File: config.mk
export PLATFORM = ihp-sg13g2
export DESIGN_NAME = multiply_add
export DESIGN_NICKNAME = d
export VERILOG_FILES = /design/src/rtl/multiply_add_pkg.sv /design/src/rtl/multiply_add_shift_add_unit.sv /design/src/rtl/multiply_add.sv
export SDC_FILE = /design/constraint.sdc
export NUM_CORES = 1
export LEC_CHECK = 0
export BUFFER_PORTS_ARGS = -buffer_cell sg13g2_buf_2
export CAP_MARGIN = 20
export CORE_MARGIN = 20
export CORE_UTILIZATION = 35
export CTS_BUF_LIST = sg13g2_buf_4
export CTS_CLUSTER_DIAMETER = 120
export DETAILED_ROUTE_END_ITERATION = 6
export PLACE_DENSITY_LB_ADDON = 0.05
export SLEW_MARGIN = 10
export SYNTH_ARGS = -nofsm -noshare
export SYNTH_HDL_FRONTEND = slang
export SYNTH_HIERARCHICAL = 1
export SYNTH_SLANG_ARGS = --single-unit
export TNS_END_PERCENT = 10
File: constraint.sdc
create_clock -name clk -period 4.35 [get_ports clk]
set_clock_uncertainty 0.15 [all_clocks]
set_input_delay 0.435 -clock clk [delete_from_list [all_inputs] [get_ports clk]]
set_output_delay 0.435 -clock clk [all_outputs]
set_load 0.02 [all_outputs]
File: src/rtl/multiply_add_pkg.sv
// Shared types and sizing helpers for the multiply_add block.
// Holds the FSM state enum, default widths and the counter-width helper.
package multiply_add_pkg;

  localparam int AWidthDef = 32;
  localparam int BWidthDef = 32;
  localparam int PWidth    = AWidthDef + BWidthDef;

  typedef enum logic [1:0] {
    IDLE = 2'd0,
    RUN  = 2'd1,
    DONE = 2'd2
  } state_t;

  // Counter must be able to hold the value AWidth itself.
  function automatic int cnt_width(input int aw);
    return $clog2(aw + 1);
  endfunction

endpackage

File: src/rtl/multiply_add_shift_add_unit.sv
// Shift-add datapath: accumulator, shifting multiplier and multiplicand.
// Ports: clk, rst_n, load, step, s, b, mod in; acc_next, s_next out.
module shift_add_unit
  import multiply_add_pkg::*;
#(
  parameter int AWidth = AWidthDef,
  parameter int BWidth = BWidthDef
) (
  input  logic                     clk,
  input  logic                     rst_n,
  input  logic                     load,
  input  logic                     step,
  input  logic [AWidth-1:0]        s,
  input  logic [BWidth-1:0]        b,
  input  logic [BWidth-1:0]        mod,
  output logic [AWidth+BWidth-1:0] acc_next,
  output logic [AWidth-1:0]        s_next
);

  localparam int PW = AWidth + BWidth;

  logic [PW-1:0]     acc;
  logic [PW-1:0]     b_r;
  logic [PW-1:0]     b_next;
  logic [AWidth-1:0] s_r;

  // PW bits hold (2^A-1)(2^B-1)+(2^B-1) < 2^PW, so no carry is lost.
  always_comb begin
    acc_next = acc;
    if (s_r[0]) begin
      acc_next = acc + b_r;
    end
    s_next = s_r >> 1;
    b_next = b_r << 1;
  end

  always_ff @(posedge clk or negedge rst_n) begin
    if (!rst_n) begin
      acc <= '0;
      b_r <= '0;
      s_r <= '0;
    end else if (load) begin
      acc <= {{AWidth{1'b0}}, mod};
      b_r <= {{AWidth{1'b0}}, b};
      s_r <= s;
    end else if (step) begin
      acc <= acc_next;
      b_r <= b_next;
      s_r <= s_next;
    end
  end

endmodule

File: src/rtl/multiply_add.sv
// Multi-cycle p = s*b + mod with a four-phase req/fin handshake.
// Ports: clk, rst_n, req, s, b, mod in; fin, p, ovf out.
// Option: define MULTIPLY_ADD_EARLY_EXIT_EN to stop once s_r runs out.
module multiply_add
  import multiply_add_pkg::*;
#(
  parameter int AWidth = AWidthDef,
  parameter int BWidth = BWidthDef
) (
  input  logic                     clk,
  input  logic                     rst_n,
  input  logic                     req,
  input  logic [AWidth-1:0]        s,
  input  logic [BWidth-1:0]        b,
  input  logic [BWidth-1:0]        mod,
  output logic                     fin,
  output logic [AWidth+BWidth-1:0] p,
  output logic                     ovf
);

  localparam int PW = AWidth + BWidth;
  localparam int CW = cnt_width(AWidth);

  state_t            state;
  state_t            state_d;
  logic [CW-1:0]     cnt;
  logic              load;
  logic              step;
  logic              last;
  logic              finish;
  logic [PW-1:0]     acc_next;
  logic [AWidth-1:0] s_next;

  shift_add_unit #(
    .AWidth (AWidth),
    .BWidth (BWidth)
  ) u_unit (
    .clk      (clk),
    .rst_n    (rst_n),
    .load     (load),
    .step     (step),
    .s        (s),
    .b        (b),
    .mod      (mod),
    .acc_next (acc_next),
    .s_next   (s_next)
  );

  // Final RUN edge: counter about to reach AWidth,
  // or (optionally) no multiplier bits left to add.
  always_comb begin
`ifdef MULTIPLY_ADD_EARLY_EXIT_EN
    last = (cnt == CW'(AWidth - 1)) || (s_next == '0);
`else
    last = (cnt == CW'(AWidth - 1));
`endif
  end

  always_ff @(posedge clk or negedge rst_n) begin
    if (!rst_n) begin
      state <= IDLE;
    end else begin
      state <= state_d;
    end
  end

  always_comb begin
    state_d = state;
    unique case (state)
      IDLE: if (req) state_d = RUN;
      RUN:  if (last) state_d = DONE;
      DONE: if (!req) state_d = IDLE;
      default: state_d = IDLE;
    endcase
  end

  always_comb begin
    load   = 1'b0;
    step   = 1'b0;
    finish = 1'b0;
    fin    = 1'b0;
    unique case (1'b1)
      (state == IDLE): load = req;
      (state == RUN): begin
        step   = 1'b1;
        finish = last;
      end
      (state == DONE): fin = 1'b1;
      default: ;
    endcase
  end

  always_ff @(posedge clk or negedge rst_n) begin
    if (!rst_n) begin
      cnt <= '0;
    end else if (load) begin
      cnt <= '0;
    end else if (step) begin
      cnt <= cnt + 1'b1;
    end
  end

  // Result registers survive the return to IDLE.
  always_ff @(posedge clk or negedge rst_n) begin
    if (!rst_n) begin
      p   <= '0;
      ovf <= 1'b0;
    end else if (finish) begin
      p   <= acc_next;
      ovf <= |acc_next[PW-1:AWidth];
    end
  end

endmodule

; ---- After elaboration in Yosys (flattened, before gate mapping)
; Index checks and enable logic that the tools add are counted.
[classes]
addsub = 2
n_eq_ne = 6
mux = 17
reduce_logical = 4
[op_table]
columns = cell, n
row1 = $mux 64, 5
row2 = $add 64x64->64, 1
row3 = $mux 32, 2
row4 = $reduce_or 32->1, 1
row5 = $mux 6, 2
row6 = $add 6x1->6 const B, 1
row7 = $eq 6x5->1 const B, 1
row8 = $mux 2, 3
row9 = $ne 2x2->1 const B, 3
row10 = $pmux 2 s3, 1
row11 = $mux 1, 4
row12 = $reduce_and 3->1, 1
row13 = $eq 2x1->1 const B, 1
row14 = $eq 2x2->1 const B, 1
row15 = $logic_not 2->1, 1
row16 = $reduce_bool 2->1, 1
[totals]
reg_bits = 233
in_bits = 99
out_inout_bits = 66
word_cells = 36

; ---- Longest topological paths before layout
; Gate-level depths: netlist (run 1).
[depth]
depth_word = 4
mapped_depth = 21
mapped_depth_nobuf = 18

; ---- Hierarchy
; The synthesis (run 1) kept the hierarchy.
[modules_own_cells]
columns = module, n_inst, cells_each, area_each_um2, seq_area_each_um2
row1 = shift_add_unit, 1, 1660, 22066.4, 7838.2
row2 = multiply_add, 1, 188, 5276.3, 3576.2

; ---- Least setup slack after synthesis (run 1)
; OpenSTA, ideal clock, no wires.
[synth_path]
kind = reg-to-reg
start = reg u_unit.acc[0]
end = reg ovf
setup_ns = 0.122
arrival_ns = 2.510
t_required_ns = 4.078
setup_slack_ns = 1.567
stages_incl_launch_ff = 21
n_path_buf = 2
period_less_slack_ns = 2.783
cell_sequence = dfrbpq_1 -> buf_8 -> a21o_1 -> a221oi_1 -> o21ai_1 -> a221oi_1 -> o21ai_1 -> a221oi_1 -> o21ai_1 -> buf_4 -> a21oi_2 -> a221oi_1 -> o21ai_1 -> nand2_1 -> xor2_1 -> nand2_1 -> xnor2_1 -> nor4_1 -> nand4_1 -> o21ai_1 -> o21ai_1
[synth_between]
elab_chain_cells = 3
[synth_lines]
columns = element, line
row1 = "start, declared", multiply_add_shift_add_unit.sv:22  ; logic [PW-1:0] acc;
row2 = "start signal, assigned", multiply_add_shift_add_unit.sv:43  ; acc <= {{AWidth{1'b0}}, mod};
row3 = "start signal, assigned", multiply_add_shift_add_unit.sv:47  ; acc <= acc_next;
row4 = $add 64x64->64, multiply_add_shift_add_unit.sv:31  ; acc_next = acc + b_r;
row5 = $mux 64, multiply_add_shift_add_unit.sv:30  ; if (s_r[0]) begin
row6 = net acc_next[63], multiply_add.sv:31  ; logic [PW-1:0] acc_next;
row7 = $reduce_or 32->1, multiply_add.sv:110  ; ovf <= |acc_next[PW-1:AWidth];
row8 = "end signal, assigned", multiply_add.sv:110
row9 = "end, declared", multiply_add.sv:18  ; output logic ovf
; The timed path passes the listed nets, and every way through them passes these cells.
; A chain may end at the register's enable or synchronous reset.

; ---- Final worst setup path (run 1)
[layout_path]
start = reg u_unit.b_r[0]
end = reg ovf
[layout_between]
elab_chain_cells = 3
[layout_lines]
columns = element, line
row1 = "start, declared", multiply_add_shift_add_unit.sv:23  ; logic [PW-1:0] b_r;
row2 = "start signal, assigned", multiply_add_shift_add_unit.sv:44  ; b_r <= {{AWidth{1'b0}}, b};
row3 = "start signal, assigned", multiply_add_shift_add_unit.sv:48  ; b_r <= b_next;
row4 = $add 64x64->64, multiply_add_shift_add_unit.sv:31
row5 = $mux 64, multiply_add_shift_add_unit.sv:30
row6 = net acc_next[63], multiply_add.sv:31
row7 = $reduce_or 32->1, multiply_add.sv:110
; The timed path passes the listed nets, and every way through them passes these cells.

==> results.toml, run 1 <==
[status]
run_status = "finished clean"

[min_path]
hold_depth = 3
timing.hold.worst.class = "primary input to flop"
hold_path_end = "u_unit/s_r[20]"
min-delay-start = "s[20]"

[timing]
fin_tns_setup_ns = 0
hold_violation_total_from_the_final_report = 0
fin_hold_ws_ns = 0.0621
worstMarginPinSlew_ns = 0.578
slew_headroom_pct = 76.9
setup_viol_count_final = 0
final_max_slew_viol_count = 0
timing.final.crit_share_pct = 87.3
period_needed_ns = 3.80
grt_setup_unrepaired = "no"
maxClockFrequency_mhz = 263
pins_over_their_fanout_limit = 0

[setup_path]
r2r_end = "ovf"
timing.reg2reg.setup_slack_ns = 0.55
timing_worst_setup_path_type = "flop to flop"
cp_data_required_time_ns = 4.50
critical_path.slowest_cell = "sg13g2_o21ai_1"
crit_arrival_ns = 3.95
worst_r2r_path_depth = 18
reg_to_reg_startpoint = "u_unit/b_r[0]"
cell_breakdown_of_the_critical_path = "a21o_1 > a21oi_1 > o21ai_1 > a221oi_1 > o21ai_1 > a221oi_1 > o21ai_1 > a21oi_2 > a221oi_1 > o21ai_1 > nand2_1 > xor2_1 > nand2_1 > xnor2_1 > nor4_1 > nand4_1 > o21ai_1 > o21ai_1"
worst_path_most_repeated_cell = "sg13g2_o21ai_1"
crit_path_launch_type = "flop"
critical_path.max_fanout = 7
path_delay_family = "compound AO/OA/AOI/OAI gates"
cp-end-kind = "flop"
cp.buffers_inverters = 0
critical_path.max_stage_delay_ns = 0.43

[yosys]
syn_inst = 1815
syn-cell-area_sq_um = 27100
mappedNetlistNets = 1914
synth_warnings = 4
syn-mean-instance-area_sq_um = 14.9

[routing]
drt_drc_violations_left = 0
dr_total_vias = 12600
avgViaCountPerCell = 6.09
post_drt_wl_per_cell_um = 29.2
drt_first_iter_violations = 495
route.metal3.wl_mm = 27.2
routed_wl_mm = 60.4
metal4_wirelength_um = 732
drt-pass1-iter-count = 4
drtAntennaViolNets = 0
topRoutingLayerUsed = "Metal4"
wl_metal2_mm = 32.5

[pwr]
pwr-share-clk_pct = 9.2
power_density_nw_per_um2 = 315
power_frac_comb_pct = 39.5
p_leak_nw = 2980
irDropWorstVdd_mv = 4.93
switching_share_pct = 34.7
power.sequential.fraction_pct = 51.3
cell_internal_pwr_mw = 6.19
power.switching_mw = 3.29

[global_route]
grt_start_max_net_pins = 9
via_count_of_the_first_global_routing_pass = 13200
grtUsageTotal_pct = 7.66
antenna_violations_before_repair = 0
global_route.overflow_total = 0
grt_pass1_wl_mm = 91.8

[floorplan]
floorplan.die.height_um = 318
i_o_pin_count = 165
die-width_um = 318
start_util_pct = 35.8
tap-cell-count = 0
fp.dieArea_sq_um = 101000
core_area_sq_um = 75600
placementRows = 72

[cells_and_area]
area_growth_pct = 10.9
finish.net_count = 2166
post-route-cell-area_sq_um = 30100
layoutNonFillerInstCount = 2069
antenna_cells = 0
final_core_utilization_pct = 39.7
drive_above_1_share_pct = 10.4

[cts]
cts_repair_resize_count = 0
clock_tree.htree_level_count = 3
max-clock-path-buffers = 3
clockRootBuffer = "sg13g2_buf_4"
clk_transition_reported_paths_ns = 0.06
clock_tree_from_tritoncts = "built"
cts_made_buffers = 39
clk_latency_ns = 0.43
cts.sink_count = 233

[placement]
place.detailed.hpwl_mm = 47.7
number_of_cells_in_the_design_after_placement = 1948
placedInstanceArea_sq_um = 28200
buffer_ports.inserted = 164
gpl.final_weighted_congestion = 0.512

[flow_run]
max-cap-violations = 0
-- worst max-delay path by stage --
stage | start | end | slack (ns) | depth (start not counted)
after floorplan | u_unit/acc[0] | ovf | 1.57 | 20
after global placement | u_unit/b_r[10] | ovf | 0.55 | 18
after detailed placement | u_unit/acc[10] | ovf | 0.50 | 18
after CTS | u_unit/acc[10] | ovf | 0.51 | 18
after global routing | u_unit/acc[10] | ovf | 0.14 | 18
final | u_unit/b_r[0] | ovf | 0.55 | 18
-- repair_timing --
action	4_1_cts	5_1_grt
setup buffers	0	0
hold buffers	25	53
endpoints found under the setup margin	0	0
endpoints found under the hold margin	25	53
-- metal layers --
layer / vias to the layer above / GRT usage (%)
Metal3: 89 / 12.7
Metal5: - / 0
Metal2: 5834 / 18.5
Metal1: 6682 / -
Metal4: 0 / 0
-- through the flow --
stage / worst slack (ns) / total power, mW
floorplan: 1.57 / 7.57
global placement: 0.546 / 8.67
detailed placement: 0.501 / 8.66
CTS: 0.508 / 9.55
global route: 0.142 / 10.2
finish: 0.553 / 9.48
-- power groups by stage --
stage / Clock (mW) / Combinational (mW) / Sequential (mW)
2_1_floorplan: 0 / 3.04 / 4.53
3_3_place_gp: 0 / 3.75 / 4.92
3_5_place_dp: 0 / 3.74 / 4.92
5_1_grt: 0.987 / 4.21 / 4.97
6_report: 0.876 / 3.75 / 4.86
4_1_cts: 0.905 / 3.77 / 4.88
-- worst min-delay path: cells and delay by family --
family | cells | cell delay [ns]
compound gates | 1 | 0.05
buf+inv | 1 | 0.06
simple gates | 1 | 0.04
-- layout by cell type (no fill, tap or decap), drive strengths merged, types with 14 or more instances in the layout --
| cell type | instances |
|---|---|
| nand2 | 268 |
| nor4 | 16 |
| nor3 | 20 |
| dlygate4sd3 | 78 |
| a21o | 25 |
| a221oi | 22 |
| mux2 | 86 |
| xnor2 | 131 |
| or2 | 38 |
| inv | 40 |
| nor2b | 15 |
| xor2 | 79 |
| and2 | 76 |
| a21oi | 161 |
| nor2 | 130 |
| nand3 | 36 |
| buf | 369 |
| nand2b | 30 |
| nand4 | 14 |
| dfrbpq | 233 |
| o21ai | 167 |
-- state kept, by name (all words and copies together) (netlist names) --
signal      count
ovf             1
u_unit/s_r     32
u_unit/acc     64
u_unit/b_r     64
cnt             6
state           2
p              64
-- area by class of cell --
type / count / area [sq um]
clock buffer: 41 / 595
clock inverter: 2 / 23.6
fill: 4819 / 45600
inverter: 38 / 207
multi-input combinational: 1349 / 13900
sequential: 233 / 11400
timing repair buffer: 406 / 3960
No activity file was read; power rests on OpenSTA's default activity.
==> inputs of run 2 (changes only) <==
--- a/config.mk
+++ b/config.mk
@@ -5,13 +5,13 @@
 export SDC_FILE = /design/constraint.sdc
 export NUM_CORES = 1
 export LEC_CHECK = 0
-export BUFFER_PORTS_ARGS = -buffer_cell sg13g2_buf_2
 export CAP_MARGIN = 20
 export CORE_MARGIN = 20
 export CORE_UTILIZATION = 35
 export CTS_BUF_LIST = sg13g2_buf_4
 export CTS_CLUSTER_DIAMETER = 120
 export DETAILED_ROUTE_END_ITERATION = 6
+export DONT_BUFFER_PORTS = 1
 export PLACE_DENSITY_LB_ADDON = 0.05
 export SLEW_MARGIN = 10
 export SYNTH_ARGS = -nofsm -noshare
==> constraint.sdc (replaced) <==
create_clock -name clk -period 3.5 [get_ports clk]
set_clock_uncertainty 0.15 [all_clocks]
set_input_delay 0.35 -clock clk [delete_from_list [all_inputs] [get_ports clk]]
set_output_delay 0.35 -clock clk [all_outputs]
set_load 0.005 [all_outputs]
==> run 2 against run 1 <==
The flow now finishes with violations (hold timing). Clock power grew 24%. Core utilization shrank 1.5 points. Global-route usage shrank 0.12 points. Highest routed layer unchanged. Die area is the same. Critical path depth grew 5. Worst setup slack lost 0.31 ns. Sequential power grew 25%.
==> results.toml, run 2 (same netlist as run 1, synthesis figures left out) <==
[timing]
hold_violation_total_from_the_final_report = 57
slew_headroom_pct = 82.8
pins_over_their_fanout_limit = 0
fin_tns_setup_ns = 0
fin_hold_ws_ns = -0.0719
final_max_slew_viol_count = 0
maxClockFrequency_mhz = 307
setup_viol_count_final = 0
period_needed_ns = 3.26
timing.final.crit_share_pct = 93.2
worstMarginPinSlew_ns = 0.432

[global_route]
grt_pass1_wl_mm = 89.9
global_route.overflow_total = 0
antenna_violations_before_repair = 0
grt_start_max_net_pins = 232
grtUsageTotal_pct = 7.53
via_count_of_the_first_global_routing_pass = 12600

[setup_path]
cell_breakdown_of_the_critical_path = "xor2_1 > nand4_1 > buf_1 > nor4_2 > nand4_1 > o21ai_1 > buf_2 > a221oi_1 > buf_2 > o21ai_1 > buf_4 > a21oi_2 > a221oi_1 > buf_2 > o21ai_1 > nand2_1 > xor2_1 > nand2_1 > xnor2_1 > nor4_2 > nand4_1 > o21ai_1 > o21ai_1"
cp-end-kind = "flop"
crit_start = "u_unit/b_r[10]"
worst_path_most_repeated_cell = "sg13g2_o21ai_1"
critical_path.slowest_cell = "sg13g2_dfrbpq_1"
cp.buffers_inverters = 5
crit_path_launch_type = "flop"
crit_arrival_ns = 3.42
timing.reg2reg.setup_slack_ns = 0.24
path_delay_family = "simple AND/OR/NAND/NOR gates"
critical_path.max_stage_delay_ns = 0.26
timing_worst_setup_path_type = "flop to flop"
cp_data_required_time_ns = 3.66
reg_to_reg_startpoint = "u_unit/b_r[10]"
critical_path.max_fanout = 7

[cells_and_area]
fillers = 4879
antenna_cells = 0
area_growth_pct = 6.65
largest_registers = "p: 64 flops, u_unit/acc: 64 flops, u_unit/b_r: 64 flops"
finish.net_count = 2013
seq_area_sq_um = 11400
multi_input_comb_area_sq_um = 13900
post-route-cell-area_sq_um = 28900
drive_above_1_share_pct = 3.55
mostFrequentLayoutCell = "sg13g2_nand2_1"
layout_common_cells = "sg13g2_nand2_1 (268), sg13g2_dfrbpq_1 (226), sg13g2_o21ai_1 (167)"

[routing]
drtAntennaViolNets = 0
routed_wl_mm = 59.4
post_drt_wl_per_cell_um = 31.0
drt_first_iter_violations = 530
dr_total_vias = 12100
avgViaCountPerCell = 6.31
drt-pass1-iter-count = 4
drt_drc_violations_left = 0

[floorplan]
placementRows = 72
i_o_pin_count = 165
die-width_um = 318
start_util_pct = 35.8
floorplan.die.height_um = 318
fp.dieArea_sq_um = 101000
tap-cell-count = 0
core_area_sq_um = 75600

[placement]
buffer_ports.inserted = 0
gpl.final_weighted_congestion = 0.513
place.detailed.hpwl_mm = 45.2
placedInstanceArea_sq_um = 26500

[cts]
clk_latency_ns = 0.42
clockRootBuffer = "sg13g2_buf_4"
max-clock-path-buffers = 3
cts.sink_count = 233
cts_made_buffers = 39
clk_transition_reported_paths_ns = 0.06
clock_tree.htree_level_count = 3
clock_tree_from_tritoncts = "built"

[pwr]
finalPower_mw = 11.5
p_leak_nw = 3030
irDropWorstVdd_mv = 7.80
power_density_nw_per_um2 = 397

[min_path]
timing.hold.worst.class = "primary input to asynchronous set/reset pin"

[status]
violations_in_the_final_reports = "hold timing"
run_status = "finished with violations"

[flow_run]
max-cap-violations = 0
## run 2: cell count changes in the layout (fill, tap and decap cells not counted), sizes merged
cell,delta
buf,-173
dlygate4sd3,+20
## run 2: worst register-to-register path, stage delays in order, from the launching register on
cell	delay, ns
sg13g2_dfrbpq_1	0.26
sg13g2_xor2_1	0.16
sg13g2_nand4_1	0.18
sg13g2_buf_1	0.13
sg13g2_nor4_2	0.09
sg13g2_nand4_1	0.11
sg13g2_o21ai_1	0.12
sg13g2_buf_2	0.12
sg13g2_a221oi_1	0.08
sg13g2_buf_2	0.11
sg13g2_o21ai_1	0.11
sg13g2_buf_4	0.16
sg13g2_a21oi_2	0.07
sg13g2_a221oi_1	0.13
sg13g2_buf_2	0.13
sg13g2_o21ai_1	0.07
sg13g2_nand2_1	0.06
sg13g2_xor2_1	0.15
sg13g2_nand2_1	0.09
sg13g2_xnor2_1	0.14
sg13g2_nor4_2	0.25
sg13g2_nand4_1	0.15
sg13g2_o21ai_1	0.12
sg13g2_o21ai_1	0.05
## run 2: power breakdown
part | switching [mW] | total, mW | internal (mW)
clock network | 0.645 | 1.09 | 0.438
logic | 2.36 | 4.31 | 1.95
registers | 0.884 | 6.08 | 5.19
## run 2: area by class of cell
class                   count  area share (%)
clock buffers              41            2.06
flip-flops and latches    233            39.5
inverters                  38           0.716
multi-input cells        1349            48.1
clock inverters             2          0.0628
repair buffers            253            9.49
## run 2: worst paths after layout
check / end / depth (start not counted)
worst max-delay path: ovf / 23
worst min-delay path: u_unit/s_r[29] / 0
worst max register to register: ovf / 23
worst min register to register: u_unit/s_r[31] / 2
max in group asynchronous: u_unit/s_r[28] / 1
min in group clk: cnt[0] / 2
## run 2: timing repair
action                                  4_1_cts  5_1_grt
resized for setup                             1       12
hold buffers                                 98        0
endpoints found under the setup margin        1        1
endpoints found under the hold margin       100        0
pin swaps                                     1       10
setup buffers                                 2        8
## run 2: stage by stage
| step | worst slack (ns) | hold slack, ns | instances | util [%] |
|---|---|---|---|---|
| floorplan | 0.717 | 0.127 | 1815 | - |
| global placement | -0.207 | 0.141 | 1765 | 35.1 |
| finish | 0.240 | -0.0719 | 1916 | 38.2 |
| CTS | 0.0311 | 0.0415 | 1908 | 38.1 |
| detailed placement | -0.262 | 0.143 | 1765 | 35.1 |
| global route | -0.0449 | 0.0101 | 1916 | 38.2 |
## run 2: layer usage
metal   share of wire [%]  GRT usage, %  wire [um]
Metal5                  0             0          0
Metal2                 55          18.8      32700
Metal3                 44          12.1      26000
Metal4                1.1             0        659
==> inputs of run 3 (changes only) <==
--- a/config.mk
+++ b/config.mk
@@ -6,6 +6,7 @@
 export NUM_CORES = 1
 export LEC_CHECK = 0
 export CAP_MARGIN = 20
+export CORE_ASPECT_RATIO = 1.75
 export CORE_MARGIN = 20
 export CORE_UTILIZATION = 35
 export CTS_BUF_LIST = sg13g2_buf_4
==> run 3 against run 2 <==
Register-to-register slack improved by 0.06 ns. Fmax increased by 2.0%. Critical endpoint unchanged. Clock power about the same. Global-route usage increased by 0.40 points. Sequential share of layout area decreased by 0.16 points. Worst hold slack improved by 0.015 ns. Non-clock buffer count increased by 14. The flow still finishes with violations (hold timing). Cell area increased by 0.31%. Routed wire length increased by 3.8%. Combinational power increased by 2%. Worst setup slack improved by 0.063 ns.
==> results.toml, run 3 (same netlist as run 1, synthesis figures left out) <==
[pwr]
power_frac_comb_pct = 38.0
pwr-share-clk_pct = 9.5
irDropWorstVdd_mv = 12.9
cell_internal_pwr_mw = 7.61
finalPower_mw = 11.5
power.sequential.fraction_pct = 52.5
power.switching_mw = 3.92
power_density_nw_per_um2 = 398
p_leak_nw = 3050
switching_share_pct = 34.0

[setup_path]
critical_path.max_fanout = 5
worst_path_most_repeated_cell = "sg13g2_o21ai_1"
critical_path.slowest_cell = "sg13g2_dfrbpq_1"
cp.buffers_inverters = 3
crit_path_launch_type = "flop"
crit_arrival_ns = 3.34
critical_path.max_stage_delay_ns = 0.23
cp-end-kind = "flop"
timing_worst_setup_path_type = "flop to flop"
cell_breakdown_of_the_critical_path = "a21o_1 > a221oi_1 > o21ai_1 > and4_2 > nor3_1 > o21ai_1 > buf_2 > buf_1 > and3_1 > o21ai_1 > a21oi_1 > o21ai_1 > a21oi_1 > xnor2_1 > nand2b_1 > xnor2_1 > nor4_1 > buf_2 > nand4_1 > o21ai_1 > o21ai_1"
path_delay_family = "compound AO/OA/AOI/OAI gates"
cp_data_required_time_ns = 3.64

[cts]
clock_tree.htree_level_count = 3
clockRootBuffer = "sg13g2_buf_4"
clk_transition_reported_paths_ns = 0.06
clock_tree_from_tritoncts = "built"
cts.sink_count = 233
clk_latency_ns = 0.42
max-clock-path-buffers = 3
cts_made_buffers = 39

[min_path]
timing.hold.worst.class = "primary input to asynchronous set/reset pin"

[cells_and_area]
finish.net_count = 2027
layout_common_cells = "sg13g2_nand2_1 (268), sg13g2_dfrbpq_1 (232), sg13g2_o21ai_1 (167)"
antenna_cells = 0
final_core_utilization_pct = 38.1
mostFrequentLayoutCell = "sg13g2_nand2_1"
largest_registers = "p: 64 flops, u_unit/acc: 64 flops, u_unit/b_r: 64 flops"
drive_above_1_share_pct = 3.16
area_growth_pct = 6.98

[timing]
hold_violation_total_from_the_final_report = 60
maxClockFrequency_mhz = 313
worstMarginPinSlew_ns = 0.592
fin_hold_ws_ns = -0.0571
period_needed_ns = 3.20
pins_over_their_fanout_limit = 0
slew_headroom_pct = 76.4
grt_setup_unrepaired = "no"
timing.final.crit_share_pct = 91.4
final_max_slew_viol_count = 0
setup_viol_count_final = 0
fin_tns_setup_ns = 0

[floorplan]
die-width_um = 250
placementRows = 96
start_util_pct = 35.6
floorplan.die.height_um = 408
tap-cell-count = 0
i_o_pin_count = 165
core_area_sq_um = 76100
fp.dieArea_sq_um = 102000

[placement]
buffer_ports.inserted = 0
gpl.final_weighted_congestion = 0.524
place.detailed.hpwl_mm = 46.7

[routing]
post_drt_wl_per_cell_um = 31.9
metal4_wirelength_um = 983
wl_metal2_mm = 34.7
topRoutingLayerUsed = "Metal4"
drtAntennaViolNets = 0
drt_drc_violations_left = 0
routed_wl_mm = 61.6
route.metal3.wl_mm = 25.9
dr_total_vias = 12100
drt-pass1-iter-count = 4
avgViaCountPerCell = 6.25
drt_first_iter_violations = 526

[global_route]
antenna_violations_before_repair = 0
via_count_of_the_first_global_routing_pass = 12700
grt_pass1_wl_mm = 92.8
grt_start_max_net_pins = 234
global_route.overflow_total = 0
grtUsageTotal_pct = 7.93

[flow_run]
max-cap-violations = 0

[status]
violations_in_the_final_reports = "hold timing"
run_status = "finished with violations"
==> run 3: cell count changes in the layout (fill, tap and decap cells not counted), sizes merged <==
cell | before | now
buf | 196 | 210
==> run 3: area by class of cell <==
type / count / area, sq um
inverter: 38 / 207
fill: 4925 / 47100
multi-input combinational: 1349 / 13900
clock inverter: 2 / 23.6
sequential: 233 / 11400
timing repair buffer: 267 / 2870
clock buffer: 41 / 595
==> run 3: worst register-to-register path, delay by kind of cell, from the launching register on <==
kind,cells,stage delay [ns]
buffers and inverters,3,0.34
AO/OA/AOI/OAI,10,1.30
AND/OR/NAND/NOR,6,0.82
XOR/XNOR,2,0.22
flip-flops,1,0.23
==> run 3: routing by layer <==
layer	global-route usage (%)	vias up
Metal1	-	6410
Metal2	20.7	5528
Metal3	11.9	132
Metal4	0	0
Metal5	0	-
==> run 3: final timing paths <==
check	from	to	slack, ns	cells past startpoint
min reg2reg	ovf	ovf	0.17	2
max	u_unit/acc[0]	ovf	0.30	21
min in group clk	ovf	ovf	0.17	2
min	rst_n	u_unit/acc[42]	-0.06	0
max reg2reg	u_unit/acc[0]	ovf	0.30	21
max in group asynchronous	rst_n	p[56]	3.01	0
==> run 3: what timing repair did <==
| action | 4_1_cts | 5_1_grt |
|---|---|---|
| hold buffers | 97 | 1 |
| setup buffers | 0 | 7 |
| endpoints found under the hold margin | 98 | 1 |
| setup endpoints to repair | 0 | 1 |
| resized for setup | 0 | 6 |
==> run 3: stage by stage <==
| step | setup WS [ns] | hold WS [ns] | std cells | instance area, sq um |
|---|---|---|---|---|
| floorplan | 0.717 | 0.127 | 1815 | 27100 |
| global placement | 0.130 | 0.145 | 1782 | 26700 |
| detailed placement | 0.0738 | 0.145 | 1782 | 26700 |
| CTS | 0.0104 | 0.00988 | 1922 | 28900 |
| global route | 0.00938 | 0.110 | 1930 | 29000 |
| finish | 0.302 | -0.0571 | 1930 | 29000 |
==> run 3: power by group through the flow <==
stage	clock network (mW)	registers [mW]	logic, mW
3_5_place_dp	0	6.15	4.30
2_1_floorplan	0	5.45	3.79
3_3_place_gp	0	6.15	4.31
4_1_cts	1.14	6.10	4.39
6_report	1.10	6.05	4.38
5_1_grt	1.24	6.22	4.93
